File: src/rtl/usb_bulk_ep_router.sv
// rtl/usb_bulk_ep_router.sv - routes the single bulk port of usb_xfer to NUM_EP application channels
// Optional statistics counters are built when USB_EP_ROUTER_STATS_EN is defined.
module usb_bulk_ep_router #(
   parameter int NUM_EP  = 2,
   parameter int EP_BASE = 1
) (
   input  logic                 clk,
   input  logic                 rst_n,
   input  logic [3:0]           blk_xfer_endpoint_i,
   input  logic                 blk_in_xfer_i,
   input  logic                 blk_out_xfer_i,
   output logic                 bid_has_data_o,
   output logic                 bid_tvalid_o,
   input  logic                 bid_tready_i,
   output logic                 bid_tlast_o,
   output logic [7:0]           bid_tdata_o,
   output logic                 blk_out_ready_o,
   input  logic                 blk_out_tvalid_i,
   input  logic [7:0]           blk_out_tdata_i,
   input  logic [NUM_EP-1:0]    ch_has_data_i,
   input  logic [NUM_EP-1:0]    ch_in_tvalid_i,
   output logic [NUM_EP-1:0]    ch_in_tready_o,
   input  logic [NUM_EP-1:0]    ch_in_tlast_i,
   input  logic [8*NUM_EP-1:0]  ch_in_tdata_i,
   input  logic [NUM_EP-1:0]    ch_out_ready_i,
   output logic [NUM_EP-1:0]    ch_out_tvalid_o,
   output logic [7:0]           ch_out_tdata_o,
   output logic [NUM_EP-1:0]    ch_out_end_o,
   output logic [3:0]           sel_index_o,
   output logic                 busy_o,
   output logic                 err_o,
   output logic [16*NUM_EP-1:0] stat_in_pkts_o,
   output logic [16*NUM_EP-1:0] stat_out_pkts_o,
   output logic [15:0]          stat_abort_o
);
   typedef enum logic [1:0] {IDLE, IN_XFER, IN_DRAIN, OUT_XFER} state_t;
   state_t state, state_nxt;

   logic              hit;
   logic [3:0]        idx;
   logic [3:0]        ch;
   logic [NUM_EP-1:0] sel_onehot;
   logic              c_has, c_ready, c_valid, c_last;
   logic [7:0]        c_data;
   logic              err_cond, err_armed;
   logic              in_done, abort_done, out_done;

   assign hit = ({1'b0, blk_xfer_endpoint_i} >= 5'(EP_BASE)) &&
                ({1'b0, blk_xfer_endpoint_i} <  5'(EP_BASE + NUM_EP));
   assign idx = blk_xfer_endpoint_i - 4'(EP_BASE);

   // In IDLE the live decode drives the mux, otherwise the latched channel.
   assign ch = (state == IDLE) ? idx : sel_index_o;

   always_comb begin
      c_has      = 1'b0;
      c_ready    = 1'b0;
      c_valid    = 1'b0;
      c_last     = 1'b0;
      c_data     = '0;
      sel_onehot = '0;
      for (int k = 0; k < NUM_EP; k++) begin
         sel_onehot[k] = (sel_index_o == 4'(k));
         if (ch == 4'(k)) begin
            c_has   = ch_has_data_i[k];
            c_ready = ch_out_ready_i[k];
            c_valid = ch_in_tvalid_i[k];
            c_last  = ch_in_tlast_i[k];
            c_data  = ch_in_tdata_i[8*k +: 8];
         end
      end
   end

   assign bid_has_data_o  = (state == IDLE) ? (hit & c_has) : c_has;
   assign blk_out_ready_o = (state == IDLE) ? (hit & c_ready) : c_ready;
   assign bid_tdata_o     = c_data;
   assign bid_tlast_o     = c_last;
   assign ch_out_tdata_o  = blk_out_tdata_i;
   assign busy_o          = (state != IDLE);
   assign err_cond        = (state == IDLE) && (blk_in_xfer_i || blk_out_xfer_i) &&
                            (!hit || (blk_in_xfer_i && blk_out_xfer_i));

   always_comb begin
      state_nxt       = state;
      bid_tvalid_o    = 1'b0;
      ch_in_tready_o  = '0;
      ch_out_tvalid_o = '0;
      in_done         = 1'b0;
      abort_done      = 1'b0;
      out_done        = 1'b0;
      case (state)
         IDLE: begin
            if (blk_in_xfer_i && hit)
               state_nxt = IN_XFER;
            else if (blk_out_xfer_i && hit)
               state_nxt = OUT_XFER;
         end
         IN_XFER: begin
            // Once the host abandons the packet nothing more is presented or consumed here.
            if (blk_in_xfer_i) begin
               bid_tvalid_o   = c_valid;
               ch_in_tready_o = sel_onehot & {NUM_EP{bid_tready_i}};
               if (c_valid && bid_tready_i && c_last) begin
                  state_nxt = IDLE;
                  in_done   = 1'b1;
               end
            end else begin
               state_nxt = IN_DRAIN;
            end
         end
         IN_DRAIN: begin
            ch_in_tready_o = sel_onehot;
            if (c_valid && c_last) begin
               state_nxt  = IDLE;
               abort_done = 1'b1;
            end
         end
         OUT_XFER: begin
            ch_out_tvalid_o = sel_onehot & {NUM_EP{blk_out_tvalid_i}};
            if (!blk_out_xfer_i) begin
               state_nxt = IDLE;
               out_done  = 1'b1;
            end
         end
         default: state_nxt = IDLE;
      endcase
   end

   always_ff @(posedge clk or negedge rst_n) begin
      if (!rst_n) begin
         state        <= IDLE;
         sel_index_o  <= '0;
         err_o        <= 1'b0;
         err_armed    <= 1'b0;
         ch_out_end_o <= '0;
      end else begin
         state <= state_nxt;
         if (state == IDLE && state_nxt != IDLE)
            sel_index_o <= idx;
         err_o <= err_cond && !err_armed;
         // One error pulse per level assertion; re-arm only once both levels are low.
         if (err_cond)
            err_armed <= 1'b1;
         else if (!blk_in_xfer_i && !blk_out_xfer_i)
            err_armed <= 1'b0;
         ch_out_end_o <= out_done ? sel_onehot : '0;
      end
   end

`ifdef USB_EP_ROUTER_STATS_EN
   logic [15:0] in_cnt  [NUM_EP];
   logic [15:0] out_cnt [NUM_EP];
   logic [15:0] abort_cnt;

   always_ff @(posedge clk or negedge rst_n) begin
      if (!rst_n) begin
         for (int k = 0; k < NUM_EP; k++) begin
            in_cnt[k]  <= '0;
            out_cnt[k] <= '0;
         end
         abort_cnt <= '0;
      end else begin
         for (int k = 0; k < NUM_EP; k++) begin
            if (in_done && sel_onehot[k] && in_cnt[k] != 16'hFFFF)
               in_cnt[k] <= in_cnt[k] + 16'd1;
            if (out_done && sel_onehot[k] && out_cnt[k] != 16'hFFFF)
               out_cnt[k] <= out_cnt[k] + 16'd1;
         end
         if (abort_done && abort_cnt != 16'hFFFF)
            abort_cnt <= abort_cnt + 16'd1;
      end
   end

   always_comb begin
      stat_in_pkts_o  = '0;
      stat_out_pkts_o = '0;
      for (int k = 0; k < NUM_EP; k++) begin
         stat_in_pkts_o[16*k +: 16]  = in_cnt[k];
         stat_out_pkts_o[16*k +: 16] = out_cnt[k];
      end
   end
   assign stat_abort_o = abort_cnt;
`else
   logic unused_stats;
   assign unused_stats    = in_done | abort_done;
   assign stat_in_pkts_o  = '0;
   assign stat_out_pkts_o = '0;
   assign stat_abort_o    = '0;
`endif
endmodule

File: config.mk
export PLATFORM = ihp-sg13g2
export DESIGN_NAME = usb_bulk_ep_router
export DESIGN_NICKNAME = d
export VERILOG_FILES = /design/src/rtl/usb_bulk_ep_router.sv
export SDC_FILE = /design/constraint.sdc
export NUM_CORES = 1
export LEC_CHECK = 0
export ABC_AREA = 1
export BUFFER_PORTS_ARGS = -buffer_cell sg13g2_buf_1
export CORE_AREA = 20 20 100 103
export DETAILED_ROUTE_END_ITERATION = 16
export DIE_AREA = 0 0 120 123
export PLACE_DENSITY = 0.78
export SLEW_MARGIN = 40
export SYNTH_ARGS = -nofsm -noshare
export SYNTH_HDL_FRONTEND = slang
export SYNTH_SLANG_ARGS = --single-unit
File: constraint.sdc
create_clock -name clk -period 1.1 [get_ports clk]
set_clock_uncertainty 0.2 [all_clocks]
set_input_delay 0.22 -clock clk [delete_from_list [all_inputs] [get_ports clk]]
set_output_delay 0.22 -clock clk [all_outputs]
set_load 0.05 [all_outputs]
Yosys cells after proc, flatten, opt, wreduce, memory -nomap -nowiden

Cells that the tools add are included.

Bits in registers: 10
Input port bits: 42
Output and inout bits: 112
Word-level logic and storage cells: 71

Add/sub/neg operators: 1
$lt $le $gt $ge: 2
Equal/unequal tests: 5
Multiplexer cells: 30
Bitwise logic cells: 4
Reductions and logical operators: 24

Operators by type and width:

| kind                                                                          | count |
|---|---|
| 2-bit 2-to-1 mux                                                              | 9 |
| 1-bit 2-to-1 mux                                                              | 16 |
| 8-bit 2-to-1 mux                                                              | 2 |
| 1-bit logical AND                                                             | 12 |
| 4-bit by 1-bit == test with 1-bit output (second input constant)              | 2 |
| 4-bit logical NOT                                                             | 2 |
| 2-bit case mux with 4 select lines                                            | 1 |
| 2-bit nonzero test                                                            | 3 |
| 2-bit AND                                                                     | 2 |
| 2-bit == test (second input constant)                                         | 2 |
| 4-bit by 1-bit >= comparator with 1-bit output (second input constant)        | 1 |
| 1-bit logical NOT                                                             | 4 |
| 4-bit by 2-bit less-than comparator with 1-bit output (second input constant) | 1 |
| 4-bit 2-to-1 mux                                                              | 1 |
| 2-bit case mux with 2 select lines                                            | 1 |
| 4-bit by 1-bit subtractor with 4-bit output (second input constant)           | 1 |
| 1-bit AND                                                                     | 2 |
| 2-bit by 1-bit == test with 1-bit output (second input constant)              | 1 |
| 2-bit logical NOT                                                             | 1 |
| 1-bit logical OR                                                              | 2 |

Depth between registers and ports, before layout

Gate-level depths: netlist (run 1).

Depth after elaboration: 12
Depth in mapped cells: 10
Gate-level depth less buffers: 10

Worst setup path before layout (run 1)

No wires, ideal clock.

Kind: reg-to-output
From: reg state[0]
To: out bid_has_data_o
Arrival time: 1299 ps
Data required time: 680 ps
Slack: -619 ps
Cell stages (with the launch flop): 7
Buffers on the path: 0
Cells stage by stage: dfrbpq_1 nor2_2 inv_1 nand2_1 a21oi_2 nand2_2 o21ai_1

Cells in the longest elaborated chain, start to end: 7
Elaborated cells on any way between the ends: 8
Classes of those cells: 1 x eq/ne; 4 x mux; 1 x bitwise; 2 x reduce/logical

RTL lines:

| item                          | RTL line | RTL |
|---|---|---|
| start: declaration            | 37       | `state_t state, state_nxt;` |
| start signal: assignment      | 137      | `state <= state_nxt;` |
| 2-bit logical NOT *           | 53, 74   |  |
| 4-bit 2-to-1 mux              | 53       | `assign ch = (state == IDLE) ? idx : sel_index_o;` |
| 4-bit logical NOT             | 64       | `if (ch == 4'(k)) begin` |
| 1-bit 2-to-1 mux (2 in a row) | 64       |  |
| 1-bit AND                     | 74       | `assign bid_has_data_o = (state == IDLE) ? (hit & c_has) : c_has;` |
| 1-bit 2-to-1 mux *            | 74       |  |
| end: declaration              | 12       | `output logic bid_has_data_o,` |

Every way passes the cells marked *; elsewhere a longest branch is shown, timed or not.

Worst setup path after layout (run 1)

From: reg state[0]
To: out bid_tdata_o[3]

Cells in the longest elaborated chain, start to end: 5
Elaborated cells on any way between the ends: 6
Classes of those cells: 1 x eq/ne; 3 x mux; 2 x reduce/logical

RTL lines:

| item                | RTL line | RTL |
|---|---|---|
| 2-bit logical NOT * | 53       |  |
| 4-bit 2-to-1 mux *  | 53       |  |
| 4-bit logical NOT   | 64       |  |
| 8-bit 2-to-1 mux    | 64       |  |
| 8-bit 2-to-1 mux *  | 64       |  |
| end: declaration    | 16       | `output logic [7:0] bid_tdata_o,` |

Marks and branches as above.

==> reports/metrics.cfg, run 1 <==
[run_status]
status = complete, but fails checks
failed_checks = negative setup slack

[global_routing]
antenna_found_initial = 0
use_metal4 = 0.000314
grt_use_metal2 = 0.174
grt_pass1_wl_mm = 9.78
grt.total_usage = 0.0627
grt_util_metal3 = 0.0862
grt_pass1_vias = 1263
gr-total-overflow = 0
grt_max_degree = 9
busiest_layer = Metal2

[hold_path]
min_path_type = reg -> reg
hp-start = err_armed$_DFFE_PN0P_

[place]
place_congestion = 0.607
placedInstanceArea_sq_um = 3000
place.detailed.hpwl_mm = 6.07
io_buffers = 57

[timing]
hold_viol = 0
slew_viol_final = 0
grt_setup_unrepaired = yes
fin_hold_ws_ns = 0.0487
slew-limit-headroom = 0.910
setup_tns_ns = -7.24
timing_worst_slew_pin_value_ns = 0.226
setup_violations = 21
max_freq_mhz = 631
finalCritPeriodShare = 1.44
layout_setup_ws_ns = -0.485
drv_fanout = 0
period_needed_ns = 1.58

[setup_path]
critPathCaptureType = primary output
setup.worst_path.start = state[0]$_DFF_PN0_
critical_path_class = reg -> out
start_kind = flop
path_max_fanout = 8
rr_startpoint = state[0]$_DFF_PN0_
required_ns = 0.68
critPathArrivalTime_ns = 1.16

[floorplan]
die_area_sq_um = 14800
fp.dieH_um = 123
core_sq_um = 6330
boundaryPins = 154
tap_cells = 0
die_w_um = 120
initial_core_util = 0.315
num_rows = 21

[clocking]
clock_latency_ns = 0.17
cts_max_level = 1
root_buffer = buf_4
clock_sinks = 10
cts_tree = built
path_clk_slew_ns = 0.04
cts_max_path_buffers = 2
cts_buffers = 3

[drt]
first_iter_violations = 69
dr_total_vias = 1201
metal3_length_mm = 2.64
wl_metal4_um = 123
detail_route.wl_per_cell_um = 22.7
wirelength_metal2_mm = 4.18
drtAntennaViolNets = 0
avgViaCountPerCell = 3.92
post-route-drc-count = 0
firstDrtPassIters = 4
finalWirelength_mm = 6.95

[pwr]
p_leak_nw = 217
vdd_drop_max_v = 0.0120
p_total_mw = 3.41
powerDensity_nw_per_um2 = 1060

[synthesis]
synth_top_area_cell = buf_1
synth_top_area_share = 0.321
syn_inst = 208
synth.distinct_cells = 17
avgSynthCellArea_sq_um = 9.58
synth_common_cells = 88 x buf_1, 29 x nand2_1, 23 x inv_1, 15 x o21ai_1, 12 x nor2_1
netlist_top_cells_area = buf_1 32%, dfrbpq_1 25%, nand2_1 11%
yosys_register_bits = 10
synth_most_common_cell = buf_1
syn_area_sq_um = 1990
yosysWarnings = 1
yosysSeqAreaShare = 0.246
synth_ff_type = dfrbpq_1

[finish]
fin_area_sq_um = 3220
nFillCells = 382
antennaDiodeCount = 0
drive_above_1_share = 0.252
syn_to_final_growth_pct = 61.5
fin_nets = 349

[run]
cap_violations = 0

## logic make-up after synthesis
family,Yosys count,share of synthesized area
DFF,10,0.246
AOI/OAI and AO/OA,19,0.0920
and+or+nand+nor,66,0.271
buffers and inverters,112,0.387
other,1,0.00364
## cell usage in the layout (no fill, tap or decap), types with 6 or more instances in the layout
cell type  count
nand3_1       11
buf_4          7
inv_1         20
buf_2         13
nand2_1       21
buf_8         19
dfrbpq_2       6
buf_1         68
o21ai_1       15
nand2_2       12
tielo         80
nor2_2         8
## routing by layer
layer | vias to the layer above | part of all wire
Metal3 | 19 | 0.38
Metal4 | 0 | 0.018
Metal1 | 679 | -
Metal5 | - | 0
Metal2 | 503 | 0.60
## state kept, by name, summed over array words and instances (netlist names)
name          flops
sel_index_o       4
ch_out_end_o      2
state             2
err_armed         1
err_o             1
## critical path, stage by stage (launching register included)
cell and delay, ns:
dfrbpq_2 0.19, nor2_2 0.09, buf_2 0.11, o21ai_1 0.09, a21oi_2 0.09, nand2_2 0.06, buf_4 0.10, o21ai_1 0.14
buf_8 0.13
## worst paths after layout
path | endpoint | slack, ns | depth (start not counted)
min | err_o$_DFF_PN0_ | 0.05 | 1
min in group asynchronous | sel_index_o[3]$_DFFE_PN0P_ | 0.12 | 1
max in group asynchronous | sel_index_o[2]$_DFFE_PN0P_ | 0.42 | 2
max reg2reg | state[0]$_DFF_PN0_ | -0.29 | 11
min reg2reg | err_o$_DFF_PN0_ | 0.05 | 1
max | bid_tdata_o[3] | -0.48 | 8
## timing repair
| item | 4_1_cts | 5_1_grt |
|---|---|---|
| setup buffers | 6 | 3 |
| cloned | 0 | 0 |
| endpoints found under the setup margin | 20 | 27 |
| hold buffers | 0 | 0 |
| pin swaps | 12 | 5 |
| gates resized for setup | 20 | 14 |
## power by group
part | total [mW] | switching, mW | internal (mW)
clock | 0.189 | 0.0782 | 0.110
combinational | 2.58 | 1.56 | 1.02
sequential | 0.642 | 0.0286 | 0.613
total | 3.41 | 1.67 | 1.74
## cell type report
type / count / area [sq um] / area share
Timing Repair Buffer: 103 / 1110 / 0.345
Inverter: 24 / 145 / 0.0451
Tie cell: 80 / 581 / 0.180
Clock buffer: 4 / 50.8 / 0.0158
Sequential cell: 10 / 501 / 0.156
Multi-Input combinational cell: 85 / 829 / 0.258
## metrics by stage
step | worst slack (ns) | utilization | std cells
2_1_floorplan | -0.446 | - | 287
3_3_place_gp | -0.375 | 0.475 | 297
3_5_place_dp | -0.421 | 0.475 | 297
4_1_cts | -0.499 | 0.499 | 306
5_1_grt | -0.577 | 0.509 | 306
6_report | -0.485 | 0.509 | 306
Power figures use the tool's default switching activity.
==> run 2, diff against run 1 <==
Settings changed: HOLD_SLACK_MARGIN set to 0.12.
==> run 2 against run 1 <==
Against the previous run: the flow still finishes with violations (negative setup slack); final area is 1.5% higher; flip-flop and latch count stayed put; cell count is 0.98% higher; core utilization is 0.75 points higher; maximum frequency is 0.47% lower; count of clock-buffer cells in the layout stayed put; critical path type unchanged; sequential power hardly changed; power is 1.1% higher; via count is 4.2% higher; clock power hardly changed; combinational power is 2% higher; largest power group unchanged.
==> reports/metrics.cfg, run 2 (synthesis gave the netlist of run 1 again) <==
[run_status]
status = complete, but fails checks  ; unchanged
failed_checks = negative setup slack  ; unchanged

[setup_path]
required_ns = 0.68  ; about the same
r2r_end = state[0]$_DFF_PN0_  ; unchanged
rr_startpoint = state[0]$_DFF_PN0_  ; unchanged
critical_path_class = reg -> out  ; unchanged
endpoint = bid_tdata_o[3]  ; unchanged
critPathCaptureType = primary output  ; unchanged
critPathArrivalTime_ns = 1.17  ; was 1.16 ns
reg2reg_depth = 11  ; unchanged
path_max_fanout = 8  ; unchanged
start_kind = flop  ; unchanged
reg2reg_slack_ns = -0.29  ; about the same
setup.worst_path.start = state[0]$_DFF_PN0_  ; unchanged

[global_routing]
grt.total_usage = 0.0639  ; was 0.0627
antenna_found_initial = 0  ; unchanged
use_metal4 = 0.000314  ; unchanged
gr-total-overflow = 0  ; unchanged
grt_util_metal3 = 0.0870  ; was 0.0862
grt_max_degree = 9  ; unchanged
busiest_layer = Metal2  ; unchanged
grt_pass1_wl_mm = 9.96  ; was 9.78 mm
grt_use_metal2 = 0.178  ; was 0.174
grt_pass1_vias = 1278  ; was 1263

[place]
io_buffers = 57  ; unchanged
place_ws_ns = -0.421  ; unchanged
place_congestion = 0.607  ; unchanged
place.detailed.hpwl_mm = 6.07  ; unchanged
placedInstanceArea_sq_um = 3000  ; unchanged
placed_cells_incl_taps = 297  ; unchanged

[finish]
syn_to_final_growth_pct = 63.8  ; was 61.5%
fin_nets = 352  ; was 349
drive_above_1_share = 0.249  ; was 0.252
fin_util = 0.516  ; was 0.509
layout_commonest_cell = tielo  ; unchanged
fin_cells = 309  ; was 306
regMostFlops = sel_index_o  ; unchanged
final_cell_mix = 80 x tielo, 68 x buf_1, 21 x nand2_1  ; unchanged
top_regs = sel_index_o x4, ch_out_end_o x2, state x2  ; unchanged
largest_reg_flops = 4  ; unchanged
fin_area_sq_um = 3260  ; was 3220 sq um
antennaDiodeCount = 0  ; unchanged
nFillCells = 380  ; was 382

[drt]
drtAntennaViolNets = 0  ; unchanged
firstDrtPassIters = 4  ; unchanged
dr_total_vias = 1251  ; was 1201
detail_route.wl_per_cell_um = 23.2  ; was 22.7 um
first_iter_violations = 92  ; was 69
finalWirelength_mm = 7.18  ; was 6.95 mm
avgViaCountPerCell = 4.05  ; was 3.92
post-route-drc-count = 0  ; unchanged

[clocking]
cts_max_level = 1  ; unchanged
clock_latency_ns = 0.17  ; about the same
path_clk_slew_ns = 0.04  ; about the same
root_buffer = buf_4  ; unchanged
cts_buffers = 3  ; unchanged
cts_max_path_buffers = 2  ; unchanged
cts_tree = built  ; unchanged
clock_sinks = 10  ; unchanged

[timing]
slew_viol_final = 0  ; unchanged
grt_setup_unrepaired = yes  ; unchanged
hold_viol = 0  ; unchanged
slew-limit-headroom = 0.910  ; unchanged
setup_violations = 21  ; unchanged
period_needed_ns = 1.59  ; was 1.58 ns
layout_setup_ws_ns = -0.492  ; was -0.485 ns
drv_fanout = 0  ; unchanged
max_freq_mhz = 628  ; was 631 MHz
finalCritPeriodShare = 1.45  ; was 1.44
timing_worst_slew_pin_value_ns = 0.226  ; unchanged

[floorplan]
boundaryPins = 154  ; unchanged
num_rows = 21  ; unchanged
die_area_sq_um = 14800  ; unchanged
core_sq_um = 6330  ; unchanged
tap_cells = 0  ; unchanged
die_w_um = 120  ; unchanged
fp.dieH_um = 123  ; unchanged
initial_core_util = 0.315  ; unchanged

[pwr]
powerDensity_nw_per_um2 = 1060  ; about the same
p_leak_nw = 215  ; was 217 nW
vdd_drop_max_v = 0.0120  ; about the same
p_total_mw = 3.45  ; was 3.41 mW

[run]
cap_violations = 0  ; unchanged

[hold_path]
min_path_type = in -> reg  ; was reg -> reg

[run 2: repair_timing]
item                                    in CTS  in global routing
pin swaps                                   12                  5
setup buffers                                6                  3
gates resized for setup                     20                 15
hold buffers                                 3                  0
hold endpoints to repair                     8                  0
endpoints found under the setup margin      20                 27
[run 2: final cells by class]
type                       count  area [sq um]  area share
multi-input combinational     85           829       0.254
tie                           80           581       0.178
timing repair buffer         106          1160       0.355
clock buffer                   4          50.8      0.0156
inverter                      24           145      0.0445
sequential                    10           501       0.153
[run 2: critical path: stages, from the launching register on]
cell and delay [ns]:
dfrbpq_2 0.19, nor2_2 0.09, buf_2 0.11, o21ai_1 0.09, a21oi_2 0.09, nand2_2 0.07, buf_4 0.10, o21ai_1 0.14
buf_8 0.13
[run 2: layer usage]
layer	wire length, um	up-vias
Metal4	180	0
Metal2	4330	531
Metal5	0	-
Metal1	-	685
Metal3	2680	35
[run 2: per-stage QoR]
stage | setup TNS (ns) | hold WS [ns]
2_1_floorplan | -5.70 | 0.0312
3_3_place_gp | -5.69 | 0.0382
3_5_place_dp | -6.41 | 0.0400
4_1_cts | -7.09 | 0.130
5_1_grt | -9.03 | 0.165
6_report | -7.33 | 0.138
[run 2: worst min-delay path by stage]
stage                     startpoint  cells past startpoint                     to
2_1_floorplan  err_armed$_DFFE_PN0P_                      1        err_o$_DFF_PN0_
3_3_place_gp   err_armed$_DFFE_PN0P_                      1        err_o$_DFF_PN0_
3_5_place_dp   err_armed$_DFFE_PN0P_                      1        err_o$_DFF_PN0_
4_1_cts               blk_out_xfer_i                      3  err_armed$_DFFE_PN0P_
5_1_grt                 bid_tready_i                      4     state[0]$_DFF_PN0_
6_report              blk_out_xfer_i                      3  err_armed$_DFFE_PN0P_
[run 2: where the power goes]
part	internal, mW	total (mW)	switching [mW]
clock network	0.110	0.188	0.0778
registers	0.613	0.639	0.0255
logic	1.04	2.62	1.58
total	1.76	3.45	1.69
